[config.mk]
export PLATFORM = ihp-sg13g2
export DESIGN_NAME = obuf_drain_flat
export DESIGN_NICKNAME = d
export VERILOG_FILES = /design/src/rtl/obuf_drain_if.sv /design/src/rtl/obuf_drain.sv /design/src/flat_wrapper.sv
export SDC_FILE = /design/constraint.sdc
export NUM_CORES = 1
export LEC_CHECK = 0
export BUFFER_PORTS_ARGS = -buffer_cell sg13g2_buf_4
export CORE_ASPECT_RATIO = 0.75
export CORE_UTILIZATION = 45
export DETAILED_ROUTE_END_ITERATION = 6
export PLACE_DENSITY = 0.7
export SLEW_MARGIN = 20
export SYNTH_ARGS = -nofsm -noshare
export SYNTH_HDL_FRONTEND = slang
export SYNTH_SLANG_ARGS = --single-unit
[constraint.sdc]
create_clock -name clk -period 2.48 [get_ports clk]
set_input_delay 0 -clock clk [delete_from_list [all_inputs] [get_ports clk]]
set_output_delay 0 -clock clk [all_outputs]
set_load 0.01 [all_outputs]
[src/rtl/obuf_drain_if.sv]
// Output-buffer drain bus: the memory read port plus the outgoing valid/ready stream.
// master = drain engine side, slave = memory/sink side.
interface obuf_drain_if #(
    parameter int MEM_ADDR_WIDTH = 11,
    parameter int MEM_DATA_WIDTH = 64
);
    logic                      mem_read_req;
    logic [MEM_ADDR_WIDTH-1:0] mem_read_addr;
    logic [MEM_DATA_WIDTH-1:0] mem_read_data;
    logic                      m_valid;
    logic                      m_ready;
    logic [MEM_DATA_WIDTH-1:0] m_data;
    logic                      m_last;

    modport master (
        output mem_read_req, mem_read_addr, m_valid, m_data, m_last,
        input  mem_read_data, m_ready
    );

    modport slave (
        input  mem_read_req, mem_read_addr, m_valid, m_data, m_last,
        output mem_read_data, m_ready
    );
endinterface

[src/rtl/obuf_drain.sv]
// Drains num_words words from the output-buffer memory port into a valid/ready stream.
// A small return FIFO absorbs the one-cycle read latency and sink back-pressure.
module obuf_drain #(
    parameter int MEM_ADDR_WIDTH = 11,
    parameter int MEM_DATA_WIDTH = 64,
    parameter int LEN_WIDTH      = 12,
    parameter int FIFO_DEPTH     = 4
) (
    input  logic                      clk,
    input  logic                      reset,
    input  logic                      start,
    input  logic [MEM_ADDR_WIDTH-1:0] base_addr,
    input  logic [LEN_WIDTH-1:0]      num_words,
    output logic                      busy,
    output logic                      done,
    obuf_drain_if.master              bus
);
    localparam int PW = $clog2(FIFO_DEPTH);
    localparam int CW = PW + 1;

    typedef enum logic [1:0] {IDLE, ISSUE, DRAIN, FINISH} state_t;

    state_t                    state, state_nxt;
    logic [MEM_ADDR_WIDTH-1:0] addr;
    logic [LEN_WIDTH-1:0]      issue_left;
    logic [LEN_WIDTH-1:0]      out_left;
    logic                      rd_pend;
    logic [MEM_DATA_WIDTH-1:0] fifo [FIFO_DEPTH];
    logic [PW-1:0]             wptr, rptr;
    logic [CW-1:0]             count;
    logic                      can_issue, issue, push, pop;

    // A read is only issued if its data is guaranteed a FIFO slot.
    assign can_issue = !reset && ((CW'(rd_pend) + count) < CW'(FIFO_DEPTH));
    assign push      = rd_pend && !reset;
    assign pop       = bus.m_valid && bus.m_ready;

    assign bus.mem_read_req  = issue;
    assign bus.mem_read_addr = addr;
    assign bus.m_valid       = !reset && (count != '0);
    assign bus.m_data        = fifo[rptr];
    // Only the final word of the transfer can be at the head while one word remains.
    assign bus.m_last        = bus.m_valid && (out_left == LEN_WIDTH'(1));
    assign busy              = !reset && (state != IDLE);
    assign done              = !reset && (state == FINISH);

    always_comb begin
        state_nxt = state;
        issue     = 1'b0;
        case (state)
            IDLE:   if (start) state_nxt = (num_words == '0) ? FINISH : ISSUE;
            ISSUE: begin
                if (can_issue) begin
                    issue = 1'b1;
                    if (issue_left == LEN_WIDTH'(1)) state_nxt = DRAIN;
                end
            end
            DRAIN:  if (pop && bus.m_last) state_nxt = FINISH;
            FINISH: state_nxt = IDLE;
            default: state_nxt = IDLE;
        endcase
    end

    always_ff @(posedge clk) begin
        if (reset) begin
            state      <= IDLE;
            addr       <= '0;
            issue_left <= '0;
            out_left   <= '0;
            rd_pend    <= 1'b0;
            wptr       <= '0;
            rptr       <= '0;
            count      <= '0;
        end else begin
            state   <= state_nxt;
            rd_pend <= issue;
            if (state == IDLE && start) begin
                addr       <= base_addr;
                issue_left <= num_words;
                out_left   <= num_words;
            end
            if (issue) begin
                addr       <= addr + MEM_ADDR_WIDTH'(1);
                issue_left <= issue_left - LEN_WIDTH'(1);
            end
            if (push) wptr <= wptr + PW'(1);
            if (pop) begin
                rptr     <= rptr + PW'(1);
                out_left <= out_left - LEN_WIDTH'(1);
            end
            case ({push, pop})
                2'b10:   count <= count + CW'(1);
                2'b01:   count <= count - CW'(1);
                default: count <= count;
            endcase
        end
    end

    always_ff @(posedge clk) begin
        if (push) fifo[wptr] <= bus.mem_read_data;
    end
endmodule
[src/flat_wrapper.sv]
// flat-port wrapper written by rule: the top's interface ports become plain ports
module obuf_drain_flat 
#(
    parameter int MEM_ADDR_WIDTH = 11,
    parameter int MEM_DATA_WIDTH = 64,
    parameter int LEN_WIDTH      = 12,
    parameter int FIFO_DEPTH     = 4
)
  (clk, reset, start, base_addr, num_words, busy, done, bus_mem_read_req, bus_mem_read_addr, bus_m_valid, bus_m_data, bus_m_last, bus_mem_read_data, bus_m_ready);
  obuf_drain_if #(.MEM_ADDR_WIDTH(MEM_ADDR_WIDTH), .MEM_DATA_WIDTH(MEM_DATA_WIDTH)) bus_i ();
  input  logic clk;
  input  logic reset;
  input  logic start;
  input  logic [MEM_ADDR_WIDTH-1:0] base_addr;
  input  logic [LEN_WIDTH-1:0] num_words;
  output logic busy;
  output logic done;
  output wire logic [$bits(bus_i.mem_read_req)-1:0] bus_mem_read_req;
  output wire logic [$bits(bus_i.mem_read_addr)-1:0] bus_mem_read_addr;
  output wire logic [$bits(bus_i.m_valid)-1:0] bus_m_valid;
  output wire logic [$bits(bus_i.m_data)-1:0] bus_m_data;
  output wire logic [$bits(bus_i.m_last)-1:0] bus_m_last;
  input wire logic [$bits(bus_i.mem_read_data)-1:0] bus_mem_read_data;
  input wire logic [$bits(bus_i.m_ready)-1:0] bus_m_ready;
  assign bus_mem_read_req = bus_i.mem_read_req;
  assign bus_mem_read_addr = bus_i.mem_read_addr;
  assign bus_m_valid = bus_i.m_valid;
  assign bus_m_data = bus_i.m_data;
  assign bus_m_last = bus_i.m_last;
  assign bus_i.mem_read_data = bus_mem_read_data;
  assign bus_i.m_ready = bus_m_ready;
  obuf_drain #(.MEM_ADDR_WIDTH(MEM_ADDR_WIDTH), .MEM_DATA_WIDTH(MEM_DATA_WIDTH), .LEN_WIDTH(LEN_WIDTH), .FIFO_DEPTH(FIFO_DEPTH)) u_core (.clk(clk), .reset(reset), .start(start), .base_addr(base_addr), .num_words(num_words), .busy(busy), .done(done), .bus(bus_i));
endmodule
==> results.cfg, run 1 <==
[status]
status = complete, no violations

[floorplanning]
rows = 53
die_area_um2 = 74100
ios = 171
taps = 0
start_util = 0.461
die_w_um = 309
coreArea_um2 = 54700
die_h_um = 240

[layout]
area_growth_pct = 32.4
nets = 1677
final_cell_mix = 303 x dfrbpq_1, 303 x tiehi, 269 x mux2_1
fillCellCount = 2576
postLayoutCoreUtil = 0.611
num_antenna_cells = 0
drive_above_1_share = 0.154
fin_cells = 1587
design_area_um2 = 33400

[setup_path]
cp-end-kind = flop
start_kind = flop
path_buf_inv = 3
cp_top_family = buffers and inverters
crit_fanout = 8
crit_top_cell = buf_1
crit_arrival_ns = 1.89
cp_cell_sequence = buf_1 -> nand3_1 -> xnor2_1 -> buf_1 -> buf_1 -> nand4_1 -> mux2_1 -> a21oi_2
critPathKind = reg2reg
max_stage_delay_ns = 0.22
critPathSlowestCell = dfrbpq_1
crit_required_ns = 2.66

[clock_network]
cts_setup_buffers = 0
tritoncts = done
clk_latency_ns = 0.31
clock_path_buffers = 3
cts_max_level = 3
clkSinkCount = 303
path_clk_slew_ns = 0.02
numCtsBuffers = 47
cts_resized = 0
cts_root_buf = buf_8

[sta]
period_share = 0.690
drv_slew = 0
worst_pin_slew_ns = 0.443
skew_ns = 0.00727
fin_setup_tns_ns = 0
slew_headroom = 0.823
period_needed_ns = 1.71
max_freq_mhz = 584
setup_viol = 0
drv_fanout = 0
rsz0062_at_grt = no
hold_viol = 0
hold_ws_ns = 0.223
setup_slack_ns = 0.769

[pwr]
p_leak_nw = 1590
total_power_mw = 13.9
powerDensity_nw_per_um2 = 415
peakVddDrop_v = 0.00801

[flow_run]
maxCapViolations = 0

[routing]
route.detailed.drc = 0
via_per_inst = 5.64
ant_nets = 0
routed_wl_um = 45600
wire_per_inst_um = 28.7
dr.pass1.iters = 5
num_vias = 8957
drt_iter0_drc = 374

[global_route]
grt_pass1_wl_um = 70900
groute.usage.overall = 0.0799
grt_max_degree = 9
grt_pass1_vias = 10100
antenna_found_initial = 0
grt_overflow_total = 0

[synth]
ys.flop_type = dfrbpq_1
syn-cell-area_um2 = 25200
yosys.cell_types.count = 39
yosysSeqAreaShare = 0.588
ys_warn_count = 1
synth_area_leader_cell = dfrbpq_1
ys_ff_latch = 303
synth_top_area_frac = 0.588
synth_area_leaders = dfrbpq_1 59%, mux2_1 19%, mux4_1 9.7%
synth.avg_cell_area_um2 = 26.6
syn_inst = 949

[placed_design]
place.gp.congestion = 0.504
placed_area_um2 = 29900
place_inst = 1446
dp_hpwl_um = 33800
place_ws_ns = 0.790
port_buffers = 170

[min_path]
min_path_type = in2reg
timing repair:
item | CTS | global route
hold endpoints to repair | 296 | 0
setup endpoints to repair | 0 | 0
hold buffers | 91 | 0
worst min-delay path: cells and delay by family:
family                 cells  cell delay (ns)
AND/OR/NAND/NOR            1             0.04
buffers and inverters      2             0.45
final timing paths:
path,endpoint,depth (start not counted),from,slack (ns)
hold / removal,u_core.count[0],3,reset,0.22
setup reg to reg,u_core.issue_left[5],8,u_core.rd_pend,0.77
setup / recovery,u_core.issue_left[5],8,u_core.rd_pend,0.77
hold reg to reg,u_core.out_left[6],2,u_core.out_left[6],0.31
sequential cells by signal, summed over array words and instances, names as in the netlist, named ones only:
signal	flops
u_core.fifo	256
u_core.issue_left	12
u_core.rptr	2
u_core.bus.mem_read_addr	11
u_core.state	2
u_core.count	3
u_core.out_left	12
u_core.wptr	2
u_core.rd_pend	1
logic make-up (layout without fill, tap and decap cells):
logic type	count (synthesis)	in the layout	share of synthesized area
other cells	1	303	0.000287
simple gates	150	150	0.0554
flops	303	303	0.588
buf+inv	81	417	0.0307
xor+xnor	9	9	0.00517
mux	333	333	0.290
compound gates	72	72	0.0306
metal layers:
metal	track usage	wire (µm)	up-vias
Metal1	-	-	4795
Metal2	0.187	24400	4095
Metal3	0.137	20800	67
Metal4	0	368	0
Metal5	0	0	-
cell type report:
| type | instances | area [µm²] | share of cell area |
|---|---|---|---|
| Sequential cell | 303 | 14800 | 0.444 |
| Multi-Input combinational cell | 564 | 9620 | 0.288 |
| Timing Repair Buffer | 352 | 4640 | 0.139 |
| Tie cell | 303 | 2200 | 0.0658 |
| Clock buffer | 49 | 2030 | 0.0606 |
| Inverter | 15 | 85.3 | 0.00255 |
| Clock inverter | 1 | 5.44 | 0.000163 |
synth_stat cells (3+ instances only):
cell and count:
buf_2 40, nand3_1 13, mux2_1 269, a221oi_1 16, and2_1 8, nor2b_1 9, a22oi_1 10, mux4_1 64
and3_1 7, nand2_1 26, xnor2_1 7, nor4_2 3, o21ai_1 16, buf_8 3, a21oi_1 27, buf_4 7
inv_1 13, nand2b_1 4, or2_1 5, buf_1 15, nor4_1 4, nor2_1 31, nor3_1 17, nand4_1 11
dfrbpq_1 303
where the power goes:
group          internal, mW  switching, mW
combinational          1.30          0.725
sequential             7.59          0.260
clock                  2.60           1.40
Note: power is estimated with default switching activity, not from simulation.
==> run 2, diff against run 1 <==
--- a/config.mk
+++ b/config.mk
@@ -5,6 +5,7 @@
 export SDC_FILE = /design/constraint.sdc
 export NUM_CORES = 1
 export LEC_CHECK = 0
+export ABC_AREA = 1
 export BUFFER_PORTS_ARGS = -buffer_cell sg13g2_buf_4
 export CORE_ASPECT_RATIO = 0.75
 export CORE_UTILIZATION = 45
==> constraint.sdc (replaced) <==
create_clock -name clk -period 1.7 [get_ports clk]
set_input_delay 0 -clock clk [delete_from_list [all_inputs] [get_ports clk]]
set_output_delay 0 -clock clk [all_outputs]
set_load 0.01 [all_outputs]
==> results.cfg, run 2 <==
[status]
status = complete, no violations

[pwr]
total_power_mw = 21.2
p_leak_nw = 1590
peakVddDrop_v = 0.0149
powerDensity_nw_per_um2 = 615

[flow_run]
maxCapViolations = 0

[sta]
max_freq_mhz = 658
slew_headroom = 0.903
drv_fanout = 0
rsz0062_at_grt = no
period_share = 0.893
setup_viol = 0
setup_slack_ns = 0.181
skew_ns = 0.00832
worst_pin_slew_ns = 0.244
drv_slew = 0
fin_setup_tns_ns = 0
period_needed_ns = 1.52
hold_viol = 0
hold_ws_ns = 0.0460

[clock_network]
cts_root_buf = buf_8
clkSinkCount = 303
tritoncts = done
numCtsBuffers = 47
cts_setup_buffers = 0
clk_latency_ns = 0.31
path_clk_slew_ns = 0.03
clock_path_buffers = 3
cts_max_level = 3

[layout]
area_growth_pct = 33.7
fillCellCount = 2915
postLayoutCoreUtil = 0.612
design_area_um2 = 34500
layout_commonest_cell = nand2_1
largest_reg_flops = 256
nets = 2394
max_flop_register = u_core.fifo
fin_cells = 2304
num_antenna_cells = 0
top_regs = u_core.fifo: 256 flops, u_core.issue_left: 12 flops, u_core.out_left: 12 flops
final_cell_mix = 424 x nand2_1, 303 x tiehi, 302 x dfrbpq_1
drive_above_1_share = 0.117

[min_path]
min_to = u_core.issue_left[3]
hold_depth = 4
hp-start = num_words[3]
min_path_type = in2reg

[floorplanning]
taps = 0
rows = 54
die_area_um2 = 75400
start_util = 0.458
die_w_um = 311
ios = 171
die_h_um = 242
coreArea_um2 = 56300

[synth]
synth.avg_cell_area_um2 = 15.9
ys_warn_count = 1
yosys.cell_types.count = 31
syn_inst = 1620
yosys.area_share.simple = 0.160
ys_ff_latch = 303
synth_xor_area_frac = 0.00282
yosysSeqAreaShare = 0.576
ys.flop_type = dfrbpq_1
yosysMostFrequentCell = nand2_1
synth_top_area_frac = 0.576
synth_area_leaders = dfrbpq_1 58%, nand2_1 12%, o21ai_1 10%
synth_area_leader_cell = dfrbpq_1
synth_comb_area_leader = compound AO/OA/AOI/OAI gates
synth_compound_area_frac = 0.203
syn-cell-area_um2 = 25800
synthMuxAreaShare = 0
yosys-top-cells-count = 426 x nand2_1, 303 x dfrbpq_1, 292 x o21ai_1

[routing]
ant_nets = 0
route.detailed.drc = 0
dr.pass1.iters = 4
wire_per_inst_um = 23.3
via_per_inst = 5.45
routed_wl_um = 53600
num_vias = 12600
drt_iter0_drc = 656

[placed_design]
place.gp.congestion = 0.520
placed_area_um2 = 31000
dp_hpwl_um = 40900
port_buffers = 170
place_inst = 2167
place_ws_ns = 0.112

[setup_path]
crit_required_ns = 1.88
startpoint = u_core.count[0]
cp-end-kind = flop
start_kind = flop
reg2reg_depth = 10
timing.rr.start = u_core.count[0]
crit_fanout = 8
crit_arrival_ns = 1.70
critPathKind = reg2reg
r2r_setup_slack_ns = 0.18
r2r_end = u_core.issue_left[6]

[global_route]
antenna_found_initial = 0
grt_pass1_wl_um = 84100
grt_overflow_total = 0
groute.usage.overall = 0.0916
grt_max_degree = 9
grt_pass1_vias = 13000
-- run 2: cell count changes in the layout (fill, tap and decap cells not counted), sizes merged, moves of 10 or more --
cell | before | now
mux4 | 64 | 0
nand2 | 27 | 429
o21ai | 16 | 292
a22oi | 10 | 71
nor2 | 33 | 43
inv | 16 | 105
buf | 310 | 410
mux2 | 269 | 0
a21oi | 29 | 176
-- run 2: logic make-up (layout without fill, tap and decap cells) --
logic type,count (synthesis),in the layout
xor gates and xnor gates,5,5
buffers and inverters,220,602
other,1,303
and+or+nand+nor,538,538
AOI/OAI and AO/OA,553,553
DFF,303,303
-- run 2: worst max-delay path, cell delays in order (launching register included) --
cell and delay, ns:
dfrbpq_1 0.21, nand2_1 0.13, o21ai_1 0.15, nand2_1 0.08, inv_1 0.09, nand2_2 0.13, buf_1 0.19, buf_1 0.17
nor2b_1 0.08, o21ai_1 0.09, a21oi_1 0.07
-- run 2: repair_timing --
action / in CTS / in global routing
endpoints found under the setup margin: 1 / 27
hold buffers: 87 / 0
hold endpoints to repair: 285 / 0
resized for setup: 1 / 7
-- run 2: layout make-up --
cell class,instances,area (µm²),area share
inverter,104,575,0.0167
clock inverter,1,5.44,0.000158
clock buffer,49,2030,0.0588
tie,303,2200,0.0638
timing repair buffer,448,5370,0.156
multi-input combinational,1096,9440,0.274
sequential,303,14800,0.431
-- run 2: routing by layer --
layer / routed length (µm) / up-vias / part of all wire / track usage
Metal5: 0 / - / 0 / 0
Metal4: 1180 / 0 / 0.022 / 0.00200
Metal3: 24500 / 193 / 0.46 / 0.154
Metal2: 27900 / 5632 / 0.52 / 0.217
Metal1: - / 6739 / - / -
-- run 2: worst max-delay path by stage --
stage	end	slack, ns	cells past startpoint
2_1_floorplan	u_core.bus.mem_read_addr[9]	0.57	9
6_report	u_core.issue_left[6]	0.18	10
3_3_place_gp	u_core.issue_left[6]	0.24	10
4_1_cts	bus_m_data[23]	0.03	6
5_1_grt	bus_m_data[4]	0.04	6
3_5_place_dp	u_core.fifo[3][39]	0.11	9
-- run 2: report_power, final --
group	switching, mW	total [mW]	internal, mW
combinational	2.00	3.82	1.82
sequential	0.408	11.5	11.1
clock	2.04	5.84	3.80
total	4.45	21.2	16.7
==> run 3, diff against run 2 <==
--- a/config.mk
+++ b/config.mk
@@ -5,7 +5,6 @@
 export SDC_FILE = /design/constraint.sdc
 export NUM_CORES = 1
 export LEC_CHECK = 0
-export ABC_AREA = 1
 export BUFFER_PORTS_ARGS = -buffer_cell sg13g2_buf_4
 export CORE_ASPECT_RATIO = 0.75
 export CORE_UTILIZATION = 45
==> constraint.sdc (replaced) <==
create_clock -name clk -period 1.9 [get_ports clk]
set_input_delay 0 -clock clk [delete_from_list [all_inputs] [get_ports clk]]
set_output_delay 0 -clock clk [all_outputs]
set_load 0.01 [all_outputs]
==> results.cfg, run 3 (same netlist as run 1, synthesis figures left out) <==
[status]
status = complete, no violations

[sta]
hold_viol = 0
period_needed_ns = 1.63
rsz0062_at_grt = no
drv_slew = 0
skew_ns = 0.00694
period_share = 0.860
setup_viol = 0
max_freq_mhz = 612
drv_fanout = 0
fin_setup_tns_ns = 0
setup_slack_ns = 0.266
slew_headroom = 0.815
worst_pin_slew_ns = 0.464

[setup_path]
crit_fanout = 7
reg2reg_depth = 6
crit_arrival_ns = 1.82
startpoint = u_core.state[1]
start_kind = flop
r2r_setup_slack_ns = 0.27
r2r_end = u_core.issue_left[0]
cp-end-kind = flop
crit_required_ns = 2.09
timing.rr.start = u_core.state[1]
critPathKind = reg2reg
crit_end = u_core.issue_left[0]

[floorplanning]
rows = 53
die_w_um = 309
coreArea_um2 = 54700
die_h_um = 240
ios = 171
taps = 0
die_area_um2 = 74100
start_util = 0.461

[pwr]
powerDensity_nw_per_um2 = 540
p_leak_nw = 1600
peakVddDrop_v = 0.0103

[layout]
largest_reg_flops = 256
max_flop_register = u_core.fifo
nets = 1687
final_cell_mix = 303 x dfrbpq_1, 303 x tiehi, 269 x mux2_1
drive_above_1_share = 0.156
num_antenna_cells = 0
area_growth_pct = 32.7
top_regs = u_core.fifo: 256 flops, u_core.issue_left: 12 flops, u_core.out_left: 12 flops

[routing]
wire_per_inst_um = 28.3
ant_nets = 0
dr.pass1.iters = 4
via_per_inst = 5.57
route.detailed.drc = 0
routed_wl_um = 45200
num_vias = 8903
drt_iter0_drc = 355

[placed_design]
port_buffers = 170
dp_hpwl_um = 34200
place.gp.congestion = 0.503
place_ws_ns = 0.420

[clock_network]
path_clk_slew_ns = 0.03
clkSinkCount = 303
cts_root_buf = buf_8
tritoncts = done
numCtsBuffers = 47
cts_resized = 0
clk_latency_ns = 0.31
cts_setup_buffers = 0
clock_path_buffers = 3
cts_max_level = 3

[global_route]
grt_pass1_vias = 10200
groute.usage.overall = 0.0796
grt_overflow_total = 0
antenna_found_initial = 0
grt_pass1_wl_um = 70800
grt_max_degree = 9

[flow_run]
maxCapViolations = 0

[min_path]
hold_depth = 4
min_path_type = in2reg
## run 3: timing repair
item                       CTS  global route
hold buffers                91             0
hold endpoints to repair   294             0
setup endpoints to repair    0             0
## run 3: how the worst min path moves through the flow
stage	start	endpoint	slack, ns
floorplan	base_addr[4]	u_core.bus.mem_read_addr[4]	0.11
global placement	reset	u_core.issue_left[0]	0.16
detailed placement	reset	u_core.issue_left[0]	0.16
CTS	base_addr[5]	u_core.bus.mem_read_addr[5]	0.21
global route	base_addr[5]	u_core.bus.mem_read_addr[5]	0.23
finish	base_addr[5]	u_core.bus.mem_read_addr[5]	0.24
## run 3: area by class of cell
class,instances,area (µm²)
Clock buffer,49,2030
Clock inverter,1,5.44
Fill cell,2537,21200
Inverter,15,85.3
Multi-Input combinational cell,564,9620
Sequential cell,303,14800
Tie cell,303,2200
Timing Repair Buffer,362,4730
## run 3: per-layer routing
| metal | vias to the layer above | wire [µm] | part of all wire | GRT usage |
|---|---|---|---|---|
| Metal1 | 4823 | - | - | - |
| Metal2 | 4006 | 23800 | 0.53 | 0.184 |
| Metal3 | 74 | 21100 | 0.47 | 0.138 |
| Metal4 | 0 | 246 | 0.0054 | 0 |
| Metal5 | - | 0 | 0 | 0 |
## run 3: worst max-delay path: stages, from the launching register on
cell	delay (ns)
dfrbpq_1	0.26
nor2b_2	0.11
nor2b_1	0.28
buf_1	0.24
a21oi_1	0.10
a221oi_1	0.12
dlygate4sd3_1	0.40
## run 3: per-stage QoR
step	std cells	instance area, µm²	hold WS, ns	util	power, mW
5_1_grt	1597	33500	0.230	0.612	18.7
6_report	1597	33500	0.242	0.612	18.1
3_3_place_gp	1456	30000	0.159	0.548	12.8
3_5_place_dp	1456	30000	0.165	0.548	12.9
2_1_floorplan	1251	27400	0.106	-	11.7
4_1_cts	1597	33500	0.209	0.612	18.2
## run 3: power by group
part           switching (mW)  internal (mW)
combinational           0.936           1.69
clock                    1.81           3.40
sequential              0.348           9.91
